===== src/rtl/spi_peripheral_responder_pkg.sv =====
// Shared protocol definitions for the SPI peripheral responder:
// frame states and byte/opcode constants.
package spi_proto_pkg;

  typedef enum logic [2:0] {
    S_OPCODE,
    S_ADDR,
    S_WDATA,
    S_COUNT,
    S_RDATA
  } state_e;

  localparam int OPCODE_WRITE_BIT = 0;
  localparam int BYTE_BITS        = 8;

endpackage


===== src/rtl/spi_peripheral_responder_if.sv =====
// SPI pins and host-side register/strobe signals of the responder.
// The slave modport is the chip side; the master modport is the board side.
interface spi_peripheral_responder_if;

  logic       spi_clk;
  logic       serial_in;
  logic       serial_out;
  logic [7:0] host_rd_addr;
  logic [7:0] host_rd_data;
  logic       wr_strobe;
  logic [7:0] wr_addr;
  logic [7:0] wr_data;
  logic       busy;
  logic       frame_error;

  modport slave (
    input  spi_clk, serial_in, host_rd_addr,
    output serial_out, host_rd_data, wr_strobe, wr_addr, wr_data, busy, frame_error
  );

  modport master (
    output spi_clk, serial_in, host_rd_addr,
    input  serial_out, host_rd_data, wr_strobe, wr_addr, wr_data, busy, frame_error
  );

endinterface


===== src/rtl/spi_peripheral_responder_edge_sync.sv =====
// Brings spi_clk and serial_in into the clk domain and turns spi_clk
// transitions into single-cycle rise/fall pulses with serial_in kept aligned.
module spi_edge_sync (
  input  logic clk,
  input  logic rstn,
  input  logic spi_clk_i,
  input  logic serial_in_i,
  output logic rise_o,
  output logic fall_o,
  output logic sdata_o
);

  logic [2:0] sclk_q;
  logic [1:0] sdat_q;

  always_ff @(posedge clk or negedge rstn) begin
    if (!rstn) begin
      sclk_q <= '0;
      sdat_q <= '0;
    end else begin
      sclk_q <= {sclk_q[1:0], spi_clk_i};
      sdat_q <= {sdat_q[0], serial_in_i};
    end
  end

  // Data tap matches the second clock flop, so sdata_o is valid with rise_o.
  assign rise_o  = sclk_q[1] & ~sclk_q[2];
  assign fall_o  = ~sclk_q[1] & sclk_q[2];
  assign sdata_o = sdat_q[1];

endmodule


===== src/rtl/spi_peripheral_responder.sv =====
// SPI responder: decodes write and burst-read frames against an N_REGS x 8
// register file, shifts read data back and aborts stalled frames.
module spi_peripheral_responder
  import spi_proto_pkg::*;
#(
  parameter int         N_REGS         = 32,
  parameter int         TIMEOUT_CYCLES = 64,
  parameter logic [7:0] RESET_VALUE    = 8'h00
) (
  input  logic                      clk,
  input  logic                      rstn,
  spi_peripheral_responder_if.slave bus
);

  localparam int AW = (N_REGS > 1) ? $clog2(N_REGS) : 1;
  localparam int TW = $clog2(TIMEOUT_CYCLES + 1);

  logic          rise, fall, sdata;
  logic [7:0]    regs_q [N_REGS];
  state_e        state_q, state_d;
  logic [2:0]    bitCnt_q, bitCnt_d;
  logic [6:0]    rxShift_q, rxShift_d;
  logic          isWrite_q, isWrite_d;
  logic [7:0]    addr_q, addr_d;
  logic [7:0]    remain_q, remain_d;
  logic [7:0]    rdAddr_q, rdAddr_d;
  logic [7:0]    txShift_q, txShift_d;
  logic          byteDone_q, byteDone_d;
  logic          errSent_q, errSent_d;
  logic [TW-1:0] idleCnt_q, idleCnt_d;
  logic          wrStrobe_q, wrStrobe_d;
  logic [7:0]    wrAddr_q, wrAddr_d;
  logic [7:0]    wrData_q, wrData_d;
  logic          frameErr_q, frameErr_d;
  logic          commitEn;
  logic [7:0]    rxByte;
  logic          busy;

  spi_edge_sync u_sync (
    .clk        (clk),
    .rstn       (rstn),
    .spi_clk_i  (bus.spi_clk),
    .serial_in_i(bus.serial_in),
    .rise_o     (rise),
    .fall_o     (fall),
    .sdata_o    (sdata)
  );

  function automatic logic inRange(input logic [7:0] a);
    return int'(a) < N_REGS;
  endfunction

  function automatic logic [7:0] rdValue(input logic [7:0] a);
    if (inRange(a)) return regs_q[a[AW-1:0]];
    return 8'h00;
  endfunction

  assign rxByte = {rxShift_q, sdata};
  assign busy   = (state_q != S_OPCODE) || (bitCnt_q != 3'd0);

  always_comb begin
    state_d    = state_q;
    bitCnt_d   = bitCnt_q;
    rxShift_d  = rxShift_q;
    isWrite_d  = isWrite_q;
    addr_d     = addr_q;
    remain_d   = remain_q;
    rdAddr_d   = rdAddr_q;
    txShift_d  = txShift_q;
    byteDone_d = byteDone_q;
    errSent_d  = errSent_q;
    idleCnt_d  = idleCnt_q;
    wrStrobe_d = 1'b0;
    wrAddr_d   = wrAddr_q;
    wrData_d   = wrData_q;
    frameErr_d = 1'b0;
    commitEn   = 1'b0;

    if (rise || fall) idleCnt_d = '0;
    else if (idleCnt_q != TW'(TIMEOUT_CYCLES)) idleCnt_d = idleCnt_q + 1'b1;

    if (!(rise || fall) && busy && idleCnt_q == TW'(TIMEOUT_CYCLES)) begin
      state_d    = S_OPCODE;
      bitCnt_d   = 3'd0;
      frameErr_d = 1'b1;
      idleCnt_d  = '0;
    end else begin
      if (rise) begin
        rxShift_d = rxByte[6:0];
        bitCnt_d  = bitCnt_q + 3'd1;
        if (bitCnt_q == 3'(BYTE_BITS - 1)) begin
          unique case (state_q)
            S_OPCODE: begin
              isWrite_d = rxByte[OPCODE_WRITE_BIT];
              state_d   = S_ADDR;
            end
            S_ADDR: begin
              addr_d  = rxByte;
              state_d = isWrite_q ? S_WDATA : S_COUNT;
            end
            S_WDATA: begin
              state_d = S_OPCODE;
              if (inRange(addr_q)) begin
                commitEn   = 1'b1;
                wrStrobe_d = 1'b1;
                wrAddr_d   = addr_q;
                wrData_d   = rxByte;
              end else begin
                frameErr_d = 1'b1;
              end
            end
            S_COUNT: begin
              if (rxByte == 8'd0) begin
                state_d = S_OPCODE;
              end else begin
                state_d    = S_RDATA;
                remain_d   = rxByte;
                rdAddr_d   = addr_q;
                txShift_d  = rdValue(addr_q);
                byteDone_d = 1'b1;
                errSent_d  = !inRange(addr_q);
                frameErr_d = !inRange(addr_q);
              end
            end
            S_RDATA: begin
              remain_d   = remain_q - 8'd1;
              rdAddr_d   = rdAddr_q + 8'd1;
              byteDone_d = 1'b1;
              if (remain_q == 8'd1) state_d = S_OPCODE;
            end
            default: state_d = S_OPCODE;
          endcase
        end
      end
      // The first fall after a completed byte reloads, so the MSB is held
      // for the initiator's next rising edge instead of being shifted away.
      if (fall && state_q == S_RDATA) begin
        if (byteDone_q) begin
          txShift_d  = rdValue(rdAddr_q);
          byteDone_d = 1'b0;
          if (!inRange(rdAddr_q) && !errSent_q) begin
            frameErr_d = 1'b1;
            errSent_d  = 1'b1;
          end
        end else begin
          txShift_d = {txShift_q[6:0], 1'b0};
        end
      end
    end
  end

  always_ff @(posedge clk or negedge rstn) begin
    if (!rstn) begin
      state_q    <= S_OPCODE;
      bitCnt_q   <= '0;
      rxShift_q  <= '0;
      isWrite_q  <= 1'b0;
      addr_q     <= '0;
      remain_q   <= '0;
      rdAddr_q   <= '0;
      txShift_q  <= '0;
      byteDone_q <= 1'b0;
      errSent_q  <= 1'b0;
      idleCnt_q  <= '0;
      wrStrobe_q <= 1'b0;
      wrAddr_q   <= '0;
      wrData_q   <= '0;
      frameErr_q <= 1'b0;
    end else begin
      state_q    <= state_d;
      bitCnt_q   <= bitCnt_d;
      rxShift_q  <= rxShift_d;
      isWrite_q  <= isWrite_d;
      addr_q     <= addr_d;
      remain_q   <= remain_d;
      rdAddr_q   <= rdAddr_d;
      txShift_q  <= txShift_d;
      byteDone_q <= byteDone_d;
      errSent_q  <= errSent_d;
      idleCnt_q  <= idleCnt_d;
      wrStrobe_q <= wrStrobe_d;
      wrAddr_q   <= wrAddr_d;
      wrData_q   <= wrData_d;
      frameErr_q <= frameErr_d;
    end
  end

  always_ff @(posedge clk or negedge rstn) begin
    if (!rstn) begin
      for (int i = 0; i < N_REGS; i++) regs_q[i] <= RESET_VALUE;
    end else if (commitEn) begin
      regs_q[addr_q[AW-1:0]] <= rxByte;
    end
  end

  assign bus.serial_out   = (state_q == S_RDATA) ? txShift_q[7] : 1'b0;
  assign bus.host_rd_data = rdValue(bus.host_rd_addr);
  assign bus.wr_strobe    = wrStrobe_q;
  assign bus.wr_addr      = wrAddr_q;
  assign bus.wr_data      = wrData_q;
  assign bus.busy         = busy;
  assign bus.frame_error  = frameErr_q;

endmodule


===== src/flat_wrapper.sv =====
// flat-port wrapper written by rule: the top's interface ports become plain ports
module spi_peripheral_responder_flat import spi_proto_pkg::*;
#(
  parameter int         N_REGS         = 32,
  parameter int         TIMEOUT_CYCLES = 64,
  parameter logic [7:0] RESET_VALUE    = 8'h00
)
  (clk, rstn, bus_spi_clk, bus_serial_in, bus_host_rd_addr, bus_serial_out, bus_host_rd_data, bus_wr_strobe, bus_wr_addr, bus_wr_data, bus_busy, bus_frame_error);
  spi_peripheral_responder_if bus_i ();
  input  logic clk;
  input  logic rstn;
  input wire logic [$bits(bus_i.spi_clk)-1:0] bus_spi_clk;
  input wire logic [$bits(bus_i.serial_in)-1:0] bus_serial_in;
  input wire logic [$bits(bus_i.host_rd_addr)-1:0] bus_host_rd_addr;
  output wire logic [$bits(bus_i.serial_out)-1:0] bus_serial_out;
  output wire logic [$bits(bus_i.host_rd_data)-1:0] bus_host_rd_data;
  output wire logic [$bits(bus_i.wr_strobe)-1:0] bus_wr_strobe;
  output wire logic [$bits(bus_i.wr_addr)-1:0] bus_wr_addr;
  output wire logic [$bits(bus_i.wr_data)-1:0] bus_wr_data;
  output wire logic [$bits(bus_i.busy)-1:0] bus_busy;
  output wire logic [$bits(bus_i.frame_error)-1:0] bus_frame_error;
  assign bus_i.spi_clk = bus_spi_clk;
  assign bus_i.serial_in = bus_serial_in;
  assign bus_i.host_rd_addr = bus_host_rd_addr;
  assign bus_serial_out = bus_i.serial_out;
  assign bus_host_rd_data = bus_i.host_rd_data;
  assign bus_wr_strobe = bus_i.wr_strobe;
  assign bus_wr_addr = bus_i.wr_addr;
  assign bus_wr_data = bus_i.wr_data;
  assign bus_busy = bus_i.busy;
  assign bus_frame_error = bus_i.frame_error;
  spi_peripheral_responder #(.N_REGS(N_REGS), .TIMEOUT_CYCLES(TIMEOUT_CYCLES), .RESET_VALUE(RESET_VALUE)) u_core (.clk(clk), .rstn(rstn), .bus(bus_i));
endmodule

===== config.mk =====
export PLATFORM = ihp-sg13g2
export DESIGN_NAME = spi_peripheral_responder_flat
export DESIGN_NICKNAME = d
export VERILOG_FILES = /design/src/rtl/spi_peripheral_responder_pkg.sv /design/src/rtl/spi_peripheral_responder_if.sv /design/src/rtl/spi_peripheral_responder_edge_sync.sv /design/src/rtl/spi_peripheral_responder.sv /design/src/flat_wrapper.sv
export SDC_FILE = /design/constraint.sdc
export NUM_CORES = 1
export LEC_CHECK = 0
export BUFFER_PORTS_ARGS = -buffer_cell sg13g2_buf_2
export CAP_MARGIN = 10
export CORE_MARGIN = 30
export CORE_UTILIZATION = 40
export DETAILED_ROUTE_END_ITERATION = 7
export HOLD_SLACK_MARGIN = 0.1
export RECOVER_POWER = 25
export SLEW_MARGIN = 20
export SYNTH_ARGS = -nofsm -noshare
export SYNTH_HDL_FRONTEND = slang
export SYNTH_SLANG_ARGS = --single-unit

===== constraint.sdc =====
create_clock -name clk -period 1.75 [get_ports clk]
set_input_delay 0.0875 -clock clk [delete_from_list [all_inputs] [get_ports clk]]
set_output_delay 0.0875 -clock clk [all_outputs]
set_load 0.005 [all_outputs]

* Word level (Yosys, flattened, before mapping)
Index checks and enable logic that the tools add are counted.
** Storage, ports and cells
- Flip-flop bits (word level) :: 334
- Input bits :: 12
** Operators by class
- $add $sub $neg :: 4
- Order comparisons :: 7
- Eq/ne operators :: 11
- Multiplexer cells :: 78
- Bitwise operators :: 8
- Reductions and logical operators :: 29
** Operators by type and width (count)
- 256-bit bitwise mux :: 1
- 8-bit 2-to-1 mux :: 21
- 8-bit binary-select mux with 5-bit select :: 3
- 8-bit demux with 5-bit select :: 1
- 1-bit 2-to-1 mux :: 37
- 8-bit one-hot mux with 2 select lines :: 2
- 8-bit by 6-bit less-than comparator with 1-bit output, second input constant :: 3
- 3-bit 2-to-1 mux :: 7
- 7-bit 2-to-1 mux :: 3
- 6-bit >= comparator, second input constant :: 3
- 5-bit inverter with 6-bit output :: 3
- 5-bit AND reduction :: 3
- 3-bit one-hot mux with 4 select lines :: 1
- 2-bit nonzero test :: 6
- 3-bit nonzero test :: 3
- 8-bit by 1-bit adder with 8-bit output, second input constant :: 1
- 8-bit by 1-bit == test with 1-bit output, second input constant :: 1
- 8-bit logical NOT :: 1
- 4-bit AND reduction :: 2
- 8-bit by 1-bit subtractor with 8-bit output, second input constant :: 1
- 7-bit by 1-bit adder with 7-bit output, second input constant :: 1
- 7-bit == test, second input constant :: 1
- 7-bit inequality test, second input constant :: 1
- 3-bit by 2-bit == test with 1-bit output, second input constant :: 2
- other kinds (15) :: 29

* Logic depth before layout (Yosys ltp)
Gate-level depths: netlist of the first run.
- Depth in word-level cells :: 13
- Depth in mapped cells :: 12
- Gate-level depth less buffers :: 7

* Hierarchy
Synthesis of the first run repeated with hierarchy kept, for this count alone.
** Second synthesis, totals
- Cells, all modules :: 1648
- Area, all modules :: 36234.7 µm²
** Modules (own cells, without submodules)
- spi_peripheral_responder :: times used 1, cells each 1641, area an instance 35971.7 µm²
- spi_edge_sync :: times used 1, cells each 7, area an instance 263.1 µm²

* Least setup slack after synthesis of the first run
No wires, ideal clock.
- Path kind :: reg2reg
- Start point :: register u_core.u_sync.sclk_q[1]
- End point :: register u_core.regs_q[10] (netlist name)
- Data arrival time :: 1.362 ns
- Required time :: 1.628 ns
- Path slack :: 0.266 ns
- Stages on the path, launching flop included :: 13
- Period minus slack after synthesis :: 1.484 ns
- Path through :: dfrbpq_1 > nor2b_2 > buf_2 > nand4_1 > buf_4 > or4_1 > buf_4 > inv_2 > nand3_1 > buf_2 > nor2_1 > buf_8 > mux2_1
** Between the ends
- Longest elaborated chain between the ends :: 7
- Elaborated cells between the ends (all ways) :: 9
** RTL lines
- start, declared :: line spi_peripheral_responder_edge_sync.sv:13 : logic [2:0] sclk_q;
- start signal, assigned :: line spi_peripheral_responder_edge_sync.sv:21 : sclk_q <= {sclk_q[1:0], spi_clk_i};
- 1-bit inverter :: line spi_peripheral_responder_edge_sync.sv:28 : assign fall_o = ~sclk_q[1] & sclk_q[2];
- 1-bit AND :: line spi_peripheral_responder_edge_sync.sv:28
- 1-bit logical OR :: line spi_peripheral_responder.sv:82 : if (!(rise || fall) && busy && idleCnt_q == TW'(TIMEOUT_CYCLES)) begin
- 1-bit logical NOT :: line spi_peripheral_responder.sv:82
- 1-bit logical AND (2 in a row) :: line spi_peripheral_responder.sv:82
- 1-bit 2-to-1 mux * :: line spi_peripheral_responder.sv:82
- named net u_core.commitEn :: line spi_peripheral_responder.sv:35 : logic commitEn;
- end signal, assigned by index :: line spi_peripheral_responder.sv:192 : regs_q[addr_q[AW-1:0]] <= rxByte;
- end, declared :: line spi_peripheral_responder.sv:19 : logic [7:0] regs_q [N_REGS];
Mark *: on every way through the listed nets, which the timed path passes. The rest lies on a longest branch.
A chain may end at the register's enable or synchronous reset.

* Worst setup path in the final report of the first run
- Start point :: input bus_host_rd_addr[2]
- End point :: output bus_host_rd_data[6]
** Between the ends
- Longest elaborated chain between the ends :: 6
- Elaborated cells between the ends (all ways) :: 8
** RTL lines
- start, declared :: line flat_wrapper.sv:14 : input wire logic [$bits(bus_i.host_rd_addr)-1:0] bus_host_rd_addr;
- 5-bit inverter with 6-bit output (implied by the code) :: line spi_peripheral_responder.sv:54 : if (inRange(a)) return regs_q[a[AW-1:0]];
- 8-bit binary-select mux with 5-bit select :: line spi_peripheral_responder.sv:54
- 8-bit 2-to-1 mux (implied by the code) (2 in a row) :: line spi_peripheral_responder.sv:54
- 8-bit 2-to-1 mux :: line spi_peripheral_responder.sv:54
- 8-bit 2-to-1 mux * :: line spi_peripheral_responder.sv:55 : return 8'h00;
- end, declared :: line flat_wrapper.sv:16 : output wire logic [$bits(bus_i.host_rd_data)-1:0] bus_host_rd_data;
Every way passes the cells marked *; elsewhere a longest branch is shown, timed or not. The select of a mux whose other input is x is not followed.

==> metrics.csv, run 1 <==
stage;metric;value;unit
timing;max-fanout violation count;0;
logic_synthesis;Ys Warns;1;
final_layout;area taken by multi-input logic gates;17960;sq um
pwr;LEAKAGE;3.362;uW
detailed_routing;via count;15410;
detailed_routing;number of remaining DRC errors;0;
setup_path;reg-to-reg endpoint;u_core.txShift_q[3]$_DFFE_PN0P_;
logic_synthesis;top_reg_cell synth;dfrbpq_1;
final_layout;Reg area;16360;sq um
floorplanning;io pins;40;
floorplanning;area of the core;90020;sq um
timing;fmax;606.1;MHz
logic_synthesis;cell accounting for the most synthesized area;dfrbpq_1;
logic_synthesis;post-synth top area share;0.4494;
global_route;largest net degree at the start of global routing;9;
cts;worst-case clock buffer depth;3;
setup_path;WP data required;1.66;ns
timing;Layout Skew;0.01174;ns
run_status;status;completed;
setup_path;kind of critical path;primary input to output port;
setup_path;CP Launch Point;bus_host_rd_addr[2];
floorplanning;Tap Count;0;
min_path;Worst Hold Depth;0;
detailed_routing;Initial DRC Count;1247;
placement;dpl ws;0.003137;ns
setup_path;Worst Setup End Kind;output port;
detailed_routing;DR WL Metal4;4362;um
setup_path;FF-to-FF path depth;8;
pwr;VDD IR max;13.85;mV
cts;Reg clk slew, reported paths;0.02;ns
final_layout;Area Overhead vs Synth;11.62;%
detailed_routing;drt wl/cell;46.17;um
timing;Final WS setup;0.1002;ns
floorplanning;Die Height;361.7;um
min_path;WHS Endpoint;u_core.u_sync.sdat_q[1]$_DFF_PN0_;
logic_synthesis;Area contributors post-synth;dfrbpq_1 (45%), mux2_1 (21%), mux4_1 (12%);
global_route;vias in the first global route;15840;
cts;clock sink total;334;
global_route;global route overflow;0;
detailed_routing;router iterations before antenna repair;5;
detailed_routing;Metal2 wire length;43270;um
logic_synthesis;Synth cell types;34;
final_layout;final layout net count;1972;
cts;Root Buffer;buf_16;
timing;RSZ-0062 raised after global routing;no;
timing;relative slew slack;0.8113;
cts;H-tree Lvls;3;
logic_synthesis;Syn Area/Cell;20.89;sq um
global_route;first-pass GRT wire length;131200;um
cts;CTS tree;done;
min_path;HP Class;register to register;
global_route;Global Route Usage Sum;0.08813;
setup_path;Reg2Reg Launch Point;u_core.addr_q[0]$_DFFE_PN0P_;
logic_synthesis;Synthesized Nets;1755;
detailed_routing;post-route antenna net violation count;0;
timing;fin crit share;0.9427;
timing;Pins Over Slew Limit;0;
final_layout;share of layout cells above drive strength 1;0.1089;
logic_synthesis;synthesized cell area;36410;sq um
detailed_routing;Metal3 wire len;42740;um
setup_path;critical path fanouts, max;8;
pwr;pwr/cell area;550.9;nW/um^2
placement;gpl congestion;0.5358;
timing;Final Critical Period;1.650;ns
floorplanning;# rows;79;
floorplanning;initial core utilization;0.4045;
placement;placed wire-length estimate;70930;um
detailed_routing;overall routed net length;90730;um
final_layout;Filler cells;5083;
logic_synthesis;Mapped Cells;1743;
placement;port bufs;39;
detailed_routing;DR vias/cell;7.840;
logic_synthesis;Yosys reg bits;334;
floorplanning;die area;130800;sq um
timing;endpoints failing setup;0;
global_route;initial antenna violation count;0;
setup_path;worst reg-to-reg setup slack;0.12;ns
timing;TNS Setup;0;ns
cts;worst skew pair latency;0.29;ns
run;max-cap viol count;0;
timing;Hold Vio Cnt, Final;0;
cts;Num CTS Buffers;51;
setup_path;nature of the critical path startpoint;primary input;
timing;Worst Tran Pin Value;0.4733;ns
min_path;hold path start;u_core.u_sync.sdat_q[0]$_DFF_PN0_;
floorplanning;die width;361.7;um
logic_synthesis;sequential fraction of the synthesis area;0.4494;
final_layout;# diodes;0;
setup_path;crit path DAT;1.56;ns
-- Yosys cell counts, drive strengths merged, types with 2 or more instances --
cell	count
o21ai	96
and2	17
xor2	4
mux4	118
a21oi	28
nand4	36
inv	27
nand2	68
xnor2	4
buf	217
a21o	9
nand2b	57
dfrbpq	334
nor2b	16
nor4	22
mux2	413
a22oi	64
nor3	22
and4	2
or2	4
nand3	132
nor2	43
nand3b	6
-- per-stage QoR --
| stage | std cells | power (uW) | cell area, sq um | hold slack (ns) | utilization |
|---|---|---|---|---|---|
| floorplan | 1743 | 13760 | 36410 | 0.1197 | - |
| global placement | 1902 | 15170 | 37900 | 0.1824 | 0.4211 |
| detailed placement | 1902 | 15250 | 37900 | 0.1821 | 0.4211 |
| CTS | 1962 | 22300 | 40530 | 0.1488 | 0.4503 |
| global route | 1965 | 22970 | 40640 | 0.2002 | 0.4515 |
| finish | 1965 | 22390 | 40640 | 0.1929 | 0.4515 |
-- layer usage --
layer / part of all wire / GRT usage
Metal5: 0.0040 / 0.0009568
Metal4: 0.048 / 0.002394
Metal3: 0.47 / 0.1502
Metal2: 0.48 / 0.2039
-- cell usage in the layout (no fill, tap or decap), types with 26 or more instances in the layout --
cell type,netlist,final
a21oi_1,28,28
a22oi_1,64,64
buf_1,136,236
buf_16,0,57
buf_2,59,94
buf_8,13,29
dfrbpq_1,334,333
inv_1,26,26
mux2_1,413,413
mux4_1,118,118
nand2_1,68,68
nand2b_1,57,57
nand3_1,132,132
nand4_1,36,36
nor2_1,43,41
o21ai_1,96,96
-- where the power goes --
part           internal (uW)  switching (uW)
registers              10800             253
clock network           4730            2380
logic                   1870            2380
total                  17400            5020
-- worst max-delay path, cell delays in order --
cell	delay, ns
buf_2	0.22
buf_4	0.26
mux4_1	0.26
a22oi_1	0.22
nand2_1	0.21
a22oi_1	0.15
inv_1	0.05
buf_2	0.09
-- flip-flops by register name (all words and copies together) (netlist names) --
register,count
u_core.u_sync.sdat_q,2
u_core.rxShift_q,7
u_core.bus.wr_strobe,1
u_core.bus.wr_data,8
u_core.remain_q,8
u_core.byteDone_q,1
u_core.txShift_q,8
u_core.idleCnt_q,7
u_core.bus.wr_addr,8
u_core.rdAddr_q,8
u_core.bitCnt_q,3
u_core.errSent_q,1
u_core.u_sync.sclk_q,3
u_core.state_q,3
u_core.bus.frame_error,1
u_core.isWrite_q,1
u_core.regs_q,256
u_core.addr_q,8
-- worst max path at each step --
stage	to	slack, ns	depth (start not counted)
after floorplan	u_core.regs_q[10]$_DFFE_PN0P_	0.27	12
after global routing	u_core.regs_q[140]$_DFFE_PN0P_	0.006	10
after global placement	u_core.regs_q[248]$_DFFE_PN0P_	0.04	7
final	bus_host_rd_data[6]	0.10	8
after CTS	u_core.regs_q[211]$_DFFE_PN0P_	0.01	7
after detailed placement	u_core.regs_q[252]$_DFFE_PN0P_	0.003	7
-- area by class of cell --
cell class | count | area share
multi-input combinational | 1165 | 0.4419
sequential | 334 | 0.4027
timing repair buffer | 381 | 0.08791
clock buffer | 57 | 0.06362
inverter | 27 | 0.003750
clock inverter | 1 | 0.0001786
-- what timing repair did --
action | CTS | global route
hold buffers | 2 | 0
resized for setup | 1 | 14
endpoints found under the setup margin | 4 | 201
setup buffers | 0 | 3
pin swaps | 0 | 4
endpoints found under the hold margin | 2 | 0
-- logic make-up after synthesis --
kind of cell,Yosys count,synth area share
buffers and inverters,244,0.05791
and+or+nand+nor,428,0.1066
DFF,334,0.4494
xor gates and xnor gates,8,0.003190
muxes,531,0.3293
AOI/OAI and AO/OA,198,0.05351
Power figures use the tool's default switching activity.
==> inputs of run 2 (changes only) <==
--- a/config.mk
+++ b/config.mk
@@ -11,6 +11,7 @@
 export CORE_UTILIZATION = 40
 export DETAILED_ROUTE_END_ITERATION = 7
 export HOLD_SLACK_MARGIN = 0.1
+export MAX_ROUTING_LAYER = Metal4
 export RECOVER_POWER = 25
 export SLEW_MARGIN = 20
 export SYNTH_ARGS = -nofsm -noshare
==> run 2 against run 1 <==
Wire length hardly changed. Design area hardly changed. Count of clock-buffer cells in the layout stayed put. Fmax is 0.45% higher. Global-route usage is 3.3 points higher. Via count hardly changed. First-iteration DRC count is 4.7% lower. Total power hardly changed. Register-to-register slack hardly changed. Worst setup slack better by 0.0073 ns. Critical path type is now register to register.
==> metrics.csv, run 2 (synthesis results as in run 1) <==
stage;metric;value;unit;change
setup_path;worst reg-to-reg setup slack;0.11;ns;was 0.12 ns
placement;port bufs;39;;unchanged
floorplanning;die width;361.7;um;unchanged
global_route;largest net degree at the start of global routing;9;;unchanged
setup_path;WP data required;1.91;ns;was 1.66 ns
timing;Hold Vio Cnt, Final;0;;unchanged
final_layout;most frequent cells in the layout;mux2_1 (413), dfrbpq_1 (333), buf_1 (234), nand3_1 (132), mux4_1 (118);;was mux2_1 (413), dfrbpq_1 (333), buf_1 (236), nand3_1 (132), mux4_1 (118)
placement;placed wire-length estimate;70930;um;unchanged
final_layout;Final Util;0.4515;;about the same
floorplanning;area of the core;90020;sq um;unchanged
cts;worst skew pair latency;0.29;ns;about the same
global_route;Global Route Usage Sum;0.1215;;was 0.08813
detailed_routing;overall routed net length;90770;um;was 90730 um
setup_path;Worst Setup End Kind;register;;was output port
timing;Worst Tran Pin Value;0.4515;ns;was 0.4733 ns
timing;relative slew slack;0.8199;;was 0.8113
detailed_routing;via count;15410;;about the same
final_layout;commonest non-fill, non-tap cell in the layout;mux2_1;;unchanged
min_path;HP Class;register to register;;unchanged
timing;Final Critical Period;1.642;ns;was 1.650 ns
timing;endpoints failing setup;0;;unchanged
final_layout;Largest register FFs;256;;unchanged
setup_path;Critical Path End;u_core.regs_q[15]$_DFFE_PN0P_;;was bus_host_rd_data[6]
timing;Pins Over Slew Limit;0;;unchanged
global_route;global route overflow;0;;unchanged
floorplanning;die area;130800;sq um;unchanged
detailed_routing;post-route antenna net violation count;0;;unchanged
final_layout;share of layout cells above drive strength 1;0.1100;;was 0.1089
detailed_routing;Metal3 wire len;43310;um;was 42740 um
final_layout;Area Overhead vs Synth;11.63;%;was 11.62%
timing;Layout Skew;0.01299;ns;was 0.01174 ns
setup_path;crit path DAT;1.81;ns;was 1.56 ns
floorplanning;io pins;40;;unchanged
detailed_routing;DR WL Metal4;4389;um;was 4362 um
timing;Hold WS;0.1935;ns;was 0.1929 ns
timing;RSZ-0062 raised after global routing;yes;;was no
final_layout;Filler cells;5081;;was 5083
cts;worst-case clock buffer depth;3;;unchanged
global_route;first-pass GRT wire length;131200;um;unchanged
cts;Root Buffer;buf_16;;unchanged
detailed_routing;router iterations before antenna repair;4;;was 5
floorplanning;Tap Count;0;;unchanged
global_route;initial antenna violation count;0;;unchanged
floorplanning;# rows;79;;unchanged
final_layout;final layout net count;1971;;was 1972
floorplanning;Die Height;361.7;um;unchanged
cts;CTS tree;done;;unchanged
final_layout;Reg area;16360;sq um;unchanged
timing;max-fanout violation count;0;;unchanged
setup_path;CP Launch Point;u_core.u_sync.sclk_q[1]$_DFF_PN0_;;was bus_host_rd_addr[2]
detailed_routing;DR vias/cell;7.847;;was 7.840
setup_path;FF-to-FF path depth;10;;was 8
setup_path;nature of the critical path startpoint;register;;was primary input
floorplanning;initial core utilization;0.4045;;unchanged
run;max-cap viol count;0;;unchanged
detailed_routing;number of remaining DRC errors;0;;unchanged
setup_path;Reg2Reg Launch Point;u_core.u_sync.sclk_q[1]$_DFF_PN0_;;was u_core.addr_q[0]$_DFFE_PN0P_
pwr;VDD IR max;13.84;mV;was 13.85 mV
setup_path;kind of critical path;register to register;;was primary input to output port
cts;clock sink total;334;;unchanged
pwr;pwr/cell area;551.1;nW/um^2;was 550.9 nW/um^2
placement;gpl congestion;0.6689;;was 0.5358
final_layout;area taken by multi-input logic gates;17960;sq um;about the same
detailed_routing;Initial DRC Count;1189;;was 1247
run_status;status;completed;;unchanged
cts;Reg clk slew, reported paths;0.02;ns;about the same
timing;fmax;608.8;MHz;was 606.1 MHz
cts;Num CTS Buffers;51;;unchanged
detailed_routing;drt wl/cell;46.22;um;was 46.17 um
final_layout;Biggest register;u_core.regs_q;;unchanged
setup_path;critical path fanouts, max;6;;was 8
cts;H-tree Lvls;3;;unchanged
timing;fin crit share;0.9385;;was 0.9427
detailed_routing;Metal2 wire length;43070;um;was 43270 um
pwr;LEAKAGE;3.362;uW;about the same
final_layout;# diodes;0;;unchanged
global_route;vias in the first global route;15920;;was 15840
setup_path;reg-to-reg endpoint;u_core.regs_q[15]$_DFFE_PN0P_;;was u_core.txShift_q[3]$_DFFE_PN0P_
## run 2: worst min-delay path by stage
| stage | start | to | cells past startpoint |
|---|---|---|---|
| 2_1_floorplan | bus_spi_clk | u_core.u_sync.sclk_q[0]$_DFF_PN0_ | 0 |
| 3_3_place_gp | bus_serial_in | u_core.u_sync.sdat_q[0]$_DFF_PN0_ | 1 |
| 3_5_place_dp | bus_serial_in | u_core.u_sync.sdat_q[0]$_DFF_PN0_ | 1 |
| 4_1_cts | rstn | u_core.rdAddr_q[6]$_DFFE_PN0P_ | 2 |
| 5_1_grt | u_core.u_sync.sdat_q[0]$_DFF_PN0_ | u_core.u_sync.sdat_q[1]$_DFF_PN0_ | 0 |
| 6_report | u_core.u_sync.sdat_q[0]$_DFF_PN0_ | u_core.u_sync.sdat_q[1]$_DFF_PN0_ | 0 |
## run 2: metal layers
metal | share of wire | GRT usage | vias up
Metal4 | 0.048 | 0.001915 | 0
Metal3 | 0.48 | 0.1511 | 609
Metal1 | - | - | 7251
Metal5 | 0 | - | -
Metal2 | 0.47 | 0.2040 | 7551
## run 2: through the flow
step,setup TNS (ns),area [sq um],std cells,power [uW],worst slack [ns]
floorplan,0,36410,1743,13760,0.2661
global route,-0.3187,40640,1964,22970,-0.04401
global placement,0,37900,1902,15170,0.03861
finish,0,40640,1964,22400,0.1075
CTS,0,40530,1962,22300,0.01499
detailed placement,0,37900,1902,15250,0.003137
## run 2: timing repair
action	CTS	global route
gates resized for setup	1	16
hold buffers	2	0
setup buffers	0	2
hold endpoints to repair	2	0
endpoints found under the setup margin	4	195
cloned	0	0
pin swaps	0	2
## run 2: worst max-delay path: stages (launching register included)
cell and delay [ns]:
dfrbpq_1 0.18, nor2b_2 0.12, nand4_1 0.15, or4_1 0.26, buf_4 0.11, inv_4 0.05, nand3_1 0.09, buf_2 0.13
nor2_1 0.11, buf_4 0.17, mux2_1 0.17
## run 2: cell type report
| class | count | area share |
|---|---|---|
| Timing Repair Buffer | 380 | 0.08786 |
| Clock buffer | 57 | 0.06362 |
| Multi-Input combinational cell | 1165 | 0.4420 |
| Sequential cell | 334 | 0.4026 |
| Clock inverter | 1 | 0.0001786 |
| Inverter | 27 | 0.003750 |
## run 2: power by group
part           switching [uW]  internal [uW]
sequential                254          10800
clock                    2390           4730
combinational            2380           1870
==> inputs of run 3 (changes only) <==
--- a/config.mk
+++ b/config.mk
@@ -5,13 +5,14 @@
 export SDC_FILE = /design/constraint.sdc
 export NUM_CORES = 1
 export LEC_CHECK = 0
-export BUFFER_PORTS_ARGS = -buffer_cell sg13g2_buf_2
 export CAP_MARGIN = 10
 export CORE_MARGIN = 30
-export CORE_UTILIZATION = 40
+export CORE_UTILIZATION = 45
 export DETAILED_ROUTE_END_ITERATION = 7
+export DONT_BUFFER_PORTS = 1
 export HOLD_SLACK_MARGIN = 0.1
 export MAX_ROUTING_LAYER = Metal4
+export PLACE_DENSITY = 0.69
 export RECOVER_POWER = 25
 export SLEW_MARGIN = 20
 export SYNTH_ARGS = -nofsm -noshare
==> run 3 against run 2 <==
The flow now finishes with violations (negative hold slack, negative setup slack). Critical path depth is 2 lower. Utilization rose by 3.5 points. Clock power barely moved. Sequential cell count is the same. Sequential power about the same. Via count fell by 2.3%. Design area down 3.5%. Global-route usage increased by 0.65 points. Clock skew fell by 0.0041 ns. Wire length fell by 4.6%. Register-to-register slack lost 0.11 ns. Count of clock-buffer cells in the layout did not move.
==> metrics.csv, run 3 (synthesis results as in run 1) <==
stage;metric;value;unit;change
run_status;status;finished, violations left;;was completed
run_status;failing checks;negative hold slack, negative setup slack;;
timing;Hold WS;-0.01895;ns;was 0.1935 ns
final_layout;final layout net count;1830;;was 1971
setup_path;CP Launch Point;u_core.addr_q[1]$_DFFE_PN0P_;;was u_core.u_sync.sclk_q[1]$_DFF_PN0_
timing;Pins Over Slew Limit;0;;unchanged
detailed_routing;overall routed net length;86570;um;was 90770 um
setup_path;nature of the critical path startpoint;register;;unchanged
detailed_routing;number of remaining DRC errors;0;;unchanged
setup_path;crit-path most repeated cell;nand4_1;;was buf_4
floorplanning;# rows;75;;was 79
timing;Final Critical Period;1.757;ns;was 1.642 ns
setup_path;Worst Setup End Kind;register;;unchanged
setup_path;Reg2Reg Launch Point;u_core.addr_q[1]$_DFFE_PN0P_;;was u_core.u_sync.sclk_q[1]$_DFF_PN0_
run;max-cap viol count;0;;unchanged
cts;worst skew pair latency;0.28;ns;was 0.29 ns
final_layout;most frequent cells in the layout;mux2_1 (413), dfrbpq_1 (334), buf_1 (152), nand3_1 (132), mux4_1 (118);;was mux2_1 (413), dfrbpq_1 (333), buf_1 (234), nand3_1 (132), mux4_1 (118)
cts;Root Buffer;buf_16;;unchanged
floorplanning;die width;344.4;um;was 361.7 um
placement;placed wire-length estimate;63680;um;was 70930 um
global_route;GR Util Metal4;0.001901;;was 0.001915
cts;CTS tree;done;;unchanged
timing;Hold Vio Cnt, Final;5;;was 0
setup_path;worst-path cell chain;buf_2 -> buf_1 -> mux2_1 -> nand3_1 -> nand4_1 -> nor4_1 -> or2_1 -> nand4_1;;was nor2b_2 -> nand4_1 -> or4_1 -> buf_4 -> inv_4 -> nand3_1 -> buf_2 -> nor2_1 -> buf_4 -> mux2_1
setup_path;critical path fanouts, max;6;;unchanged
timing;Final WS setup;-0.007419;ns;was 0.1075 ns
setup_path;slowest stage delay, CP;0.30;ns;was 0.26 ns
cts;worst-case clock buffer depth;3;;unchanged
global_route;global route overflow;0;;unchanged
pwr;VDD IR max;9.003;mV;was 13.84 mV
floorplanning;Die Height;344.4;um;was 361.7 um
timing;RSZ-0062 raised after global routing;no;;was yes
cts;H-tree Lvls;3;;unchanged
global_route;largest net degree at the start of global routing;335;;was 9
detailed_routing;DR WL Metal4;4248;um;was 4389 um
setup_path;crit path DAT;1.90;ns;was 1.81 ns
timing;fin crit share;1.004;;was 0.9385
timing;Worst Tran Pin Value;0.8046;ns;was 0.4515 ns
detailed_routing;drt wl/cell;47.48;um;was 46.22 um
detailed_routing;DR vias/cell;8.257;;was 7.847
setup_path;kind of critical path;register to register;;unchanged
timing;Layout Skew;0.008887;ns;was 0.01299 ns
setup_path;WP data required;1.89;ns;was 1.91 ns
final_layout;commonest non-fill, non-tap cell in the layout;mux2_1;;unchanged
detailed_routing;Metal2 wire length;40810;um;was 43070 um
floorplanning;Tap Count;0;;unchanged
floorplanning;die area;118600;sq um;was 130800 sq um
timing;relative slew slack;0.6791;;was 0.8199
setup_path;Slowest cell on crit path;nand4_1;;was or4_1
global_route;initial antenna violation count;0;;unchanged
detailed_routing;Metal3 wire len;41510;um;was 43310 um
global_route;most crowded layer after global routing;Metal2;;unchanged
timing;max-fanout violation count;0;;unchanged
final_layout;final instance area;39230;sq um;was 40640 sq um
timing;endpoints failing setup;1;;was 0
placement;port bufs;0;;was 39
global_route;first-pass GRT wire length;125300;um;was 131200 um
final_layout;Area Overhead vs Synth;7.749;%;was 11.63%
setup_path;worst reg-to-reg setup slack;-0.007;ns;was 0.11 ns
pwr;pwr/cell area;563.5;nW/um^2;was 551.1 nW/um^2
global_route;vias in the first global route;15340;;was 15920
global_route;Global Route Usage Sum;0.1280;;was 0.1215
pwr;LEAKAGE;2.856;uW;was 3.362 uW
final_layout;share of layout cells above drive strength 1;0.08448;;was 0.1100
detailed_routing;via count;15050;;was 15410
cts;clock sink total;334;;unchanged
placement;Post-DP Area;36540;sq um;was 37900 sq um
floorplanning;area of the core;80560;sq um;was 90020 sq um
detailed_routing;post-route antenna net violation count;0;;unchanged
cts;Num CTS Buffers;51;;unchanged
floorplanning;initial core utilization;0.4520;;was 0.4045
timing;fmax;569.0;MHz;was 608.8 MHz
global_route;GR Layer Usage Metal2;0.2159;;was 0.2040
min_path;HP Class;primary input to asynchronous set/reset pin;;was register to register
floorplanning;io pins;40;;unchanged
global_route;Metal3 Resource Use GR;0.1585;;was 0.1511
setup_path;FF-to-FF path depth;8;;was 10
detailed_routing;Initial DRC Count;1251;;was 1189
setup_path;reg-to-reg endpoint;u_core.txShift_q[4]$_DFFE_PN0P_;;was u_core.regs_q[15]$_DFFE_PN0P_
final_layout;Biggest register;u_core.regs_q;;unchanged
cts;Reg clk slew, reported paths;0.03;ns;was 0.02 ns
detailed_routing;router iterations before antenna repair;5;;was 4
final_layout;Largest register FFs;256;;unchanged
final_layout;# diodes;0;;unchanged
placement;gpl congestion;0.7056;;was 0.6689
[run 3: what timing repair did]
item / CTS / global route
gates resized for setup: 0 / 12
hold buffers: 2 / 0
endpoints found under the hold margin: 2 / 0
endpoints found under the setup margin: 0 / 80
setup buffers: 0 / 0
[run 3: power by group]
group | switching [uW] | internal (uW)
combinational | 2130 | 1790
clock | 2400 | 4730
sequential | 285 | 10800
total | 4820 | 17300
[run 3: critical path, delay by kind of cell, from the launching register on]
family        cells  cell delay (ns)
simple gates      5             0.85
mux               1             0.20
buf+inv           2             0.33
flops             1             0.23
[run 3: worst max-delay path by stage]
| stage | end | slack [ns] | cells past startpoint |
|---|---|---|---|
| finish | u_core.txShift_q[4]$_DFFE_PN0P_ | -0.007 | 8 |
| global route | u_core.regs_q[28]$_DFFE_PN0P_ | 0.0003 | 9 |
| CTS | u_core.regs_q[253]$_DFFE_PN0P_ | 0.09 | 7 |
| detailed placement | u_core.regs_q[248]$_DFFE_PN0P_ | 0.10 | 7 |
| global placement | u_core.regs_q[51]$_DFFE_PN0P_ | 0.14 | 9 |
| floorplan | u_core.regs_q[10]$_DFFE_PN0P_ | 0.27 | 12 |
[run 3: final cells by class]
class / count / area (sq um)
Fill cell: 4334 / 41330
Multi-Input combinational cell: 1165 / 17960
Sequential cell: 334 / 16360
Clock buffer: 57 / 2586
Timing Repair Buffer: 239 / 2165
Inverter: 27 / 148.8
Clock inverter: 1 / 7.258
[run 3: stage by stage]
step	total power, uW	instances	utilization	setup WS, ns	TNS, ns
after global routing	22630	1823	0.4870	0.0002520	0
after floorplan	13760	1743	-	0.2661	0
after detailed placement	14950	1763	0.4536	0.1021	0
after global placement	14880	1763	0.4536	0.1375	0
after CTS	22000	1823	0.4862	0.09105	0
final	22110	1823	0.4870	-0.007419	-0.007419
[run 3: metal layers]
layer,share of wire,up-vias
Metal5,0,-
Metal4,0.049,0
Metal3,0.48,635
Metal2,0.47,7457
Metal1,-,6960
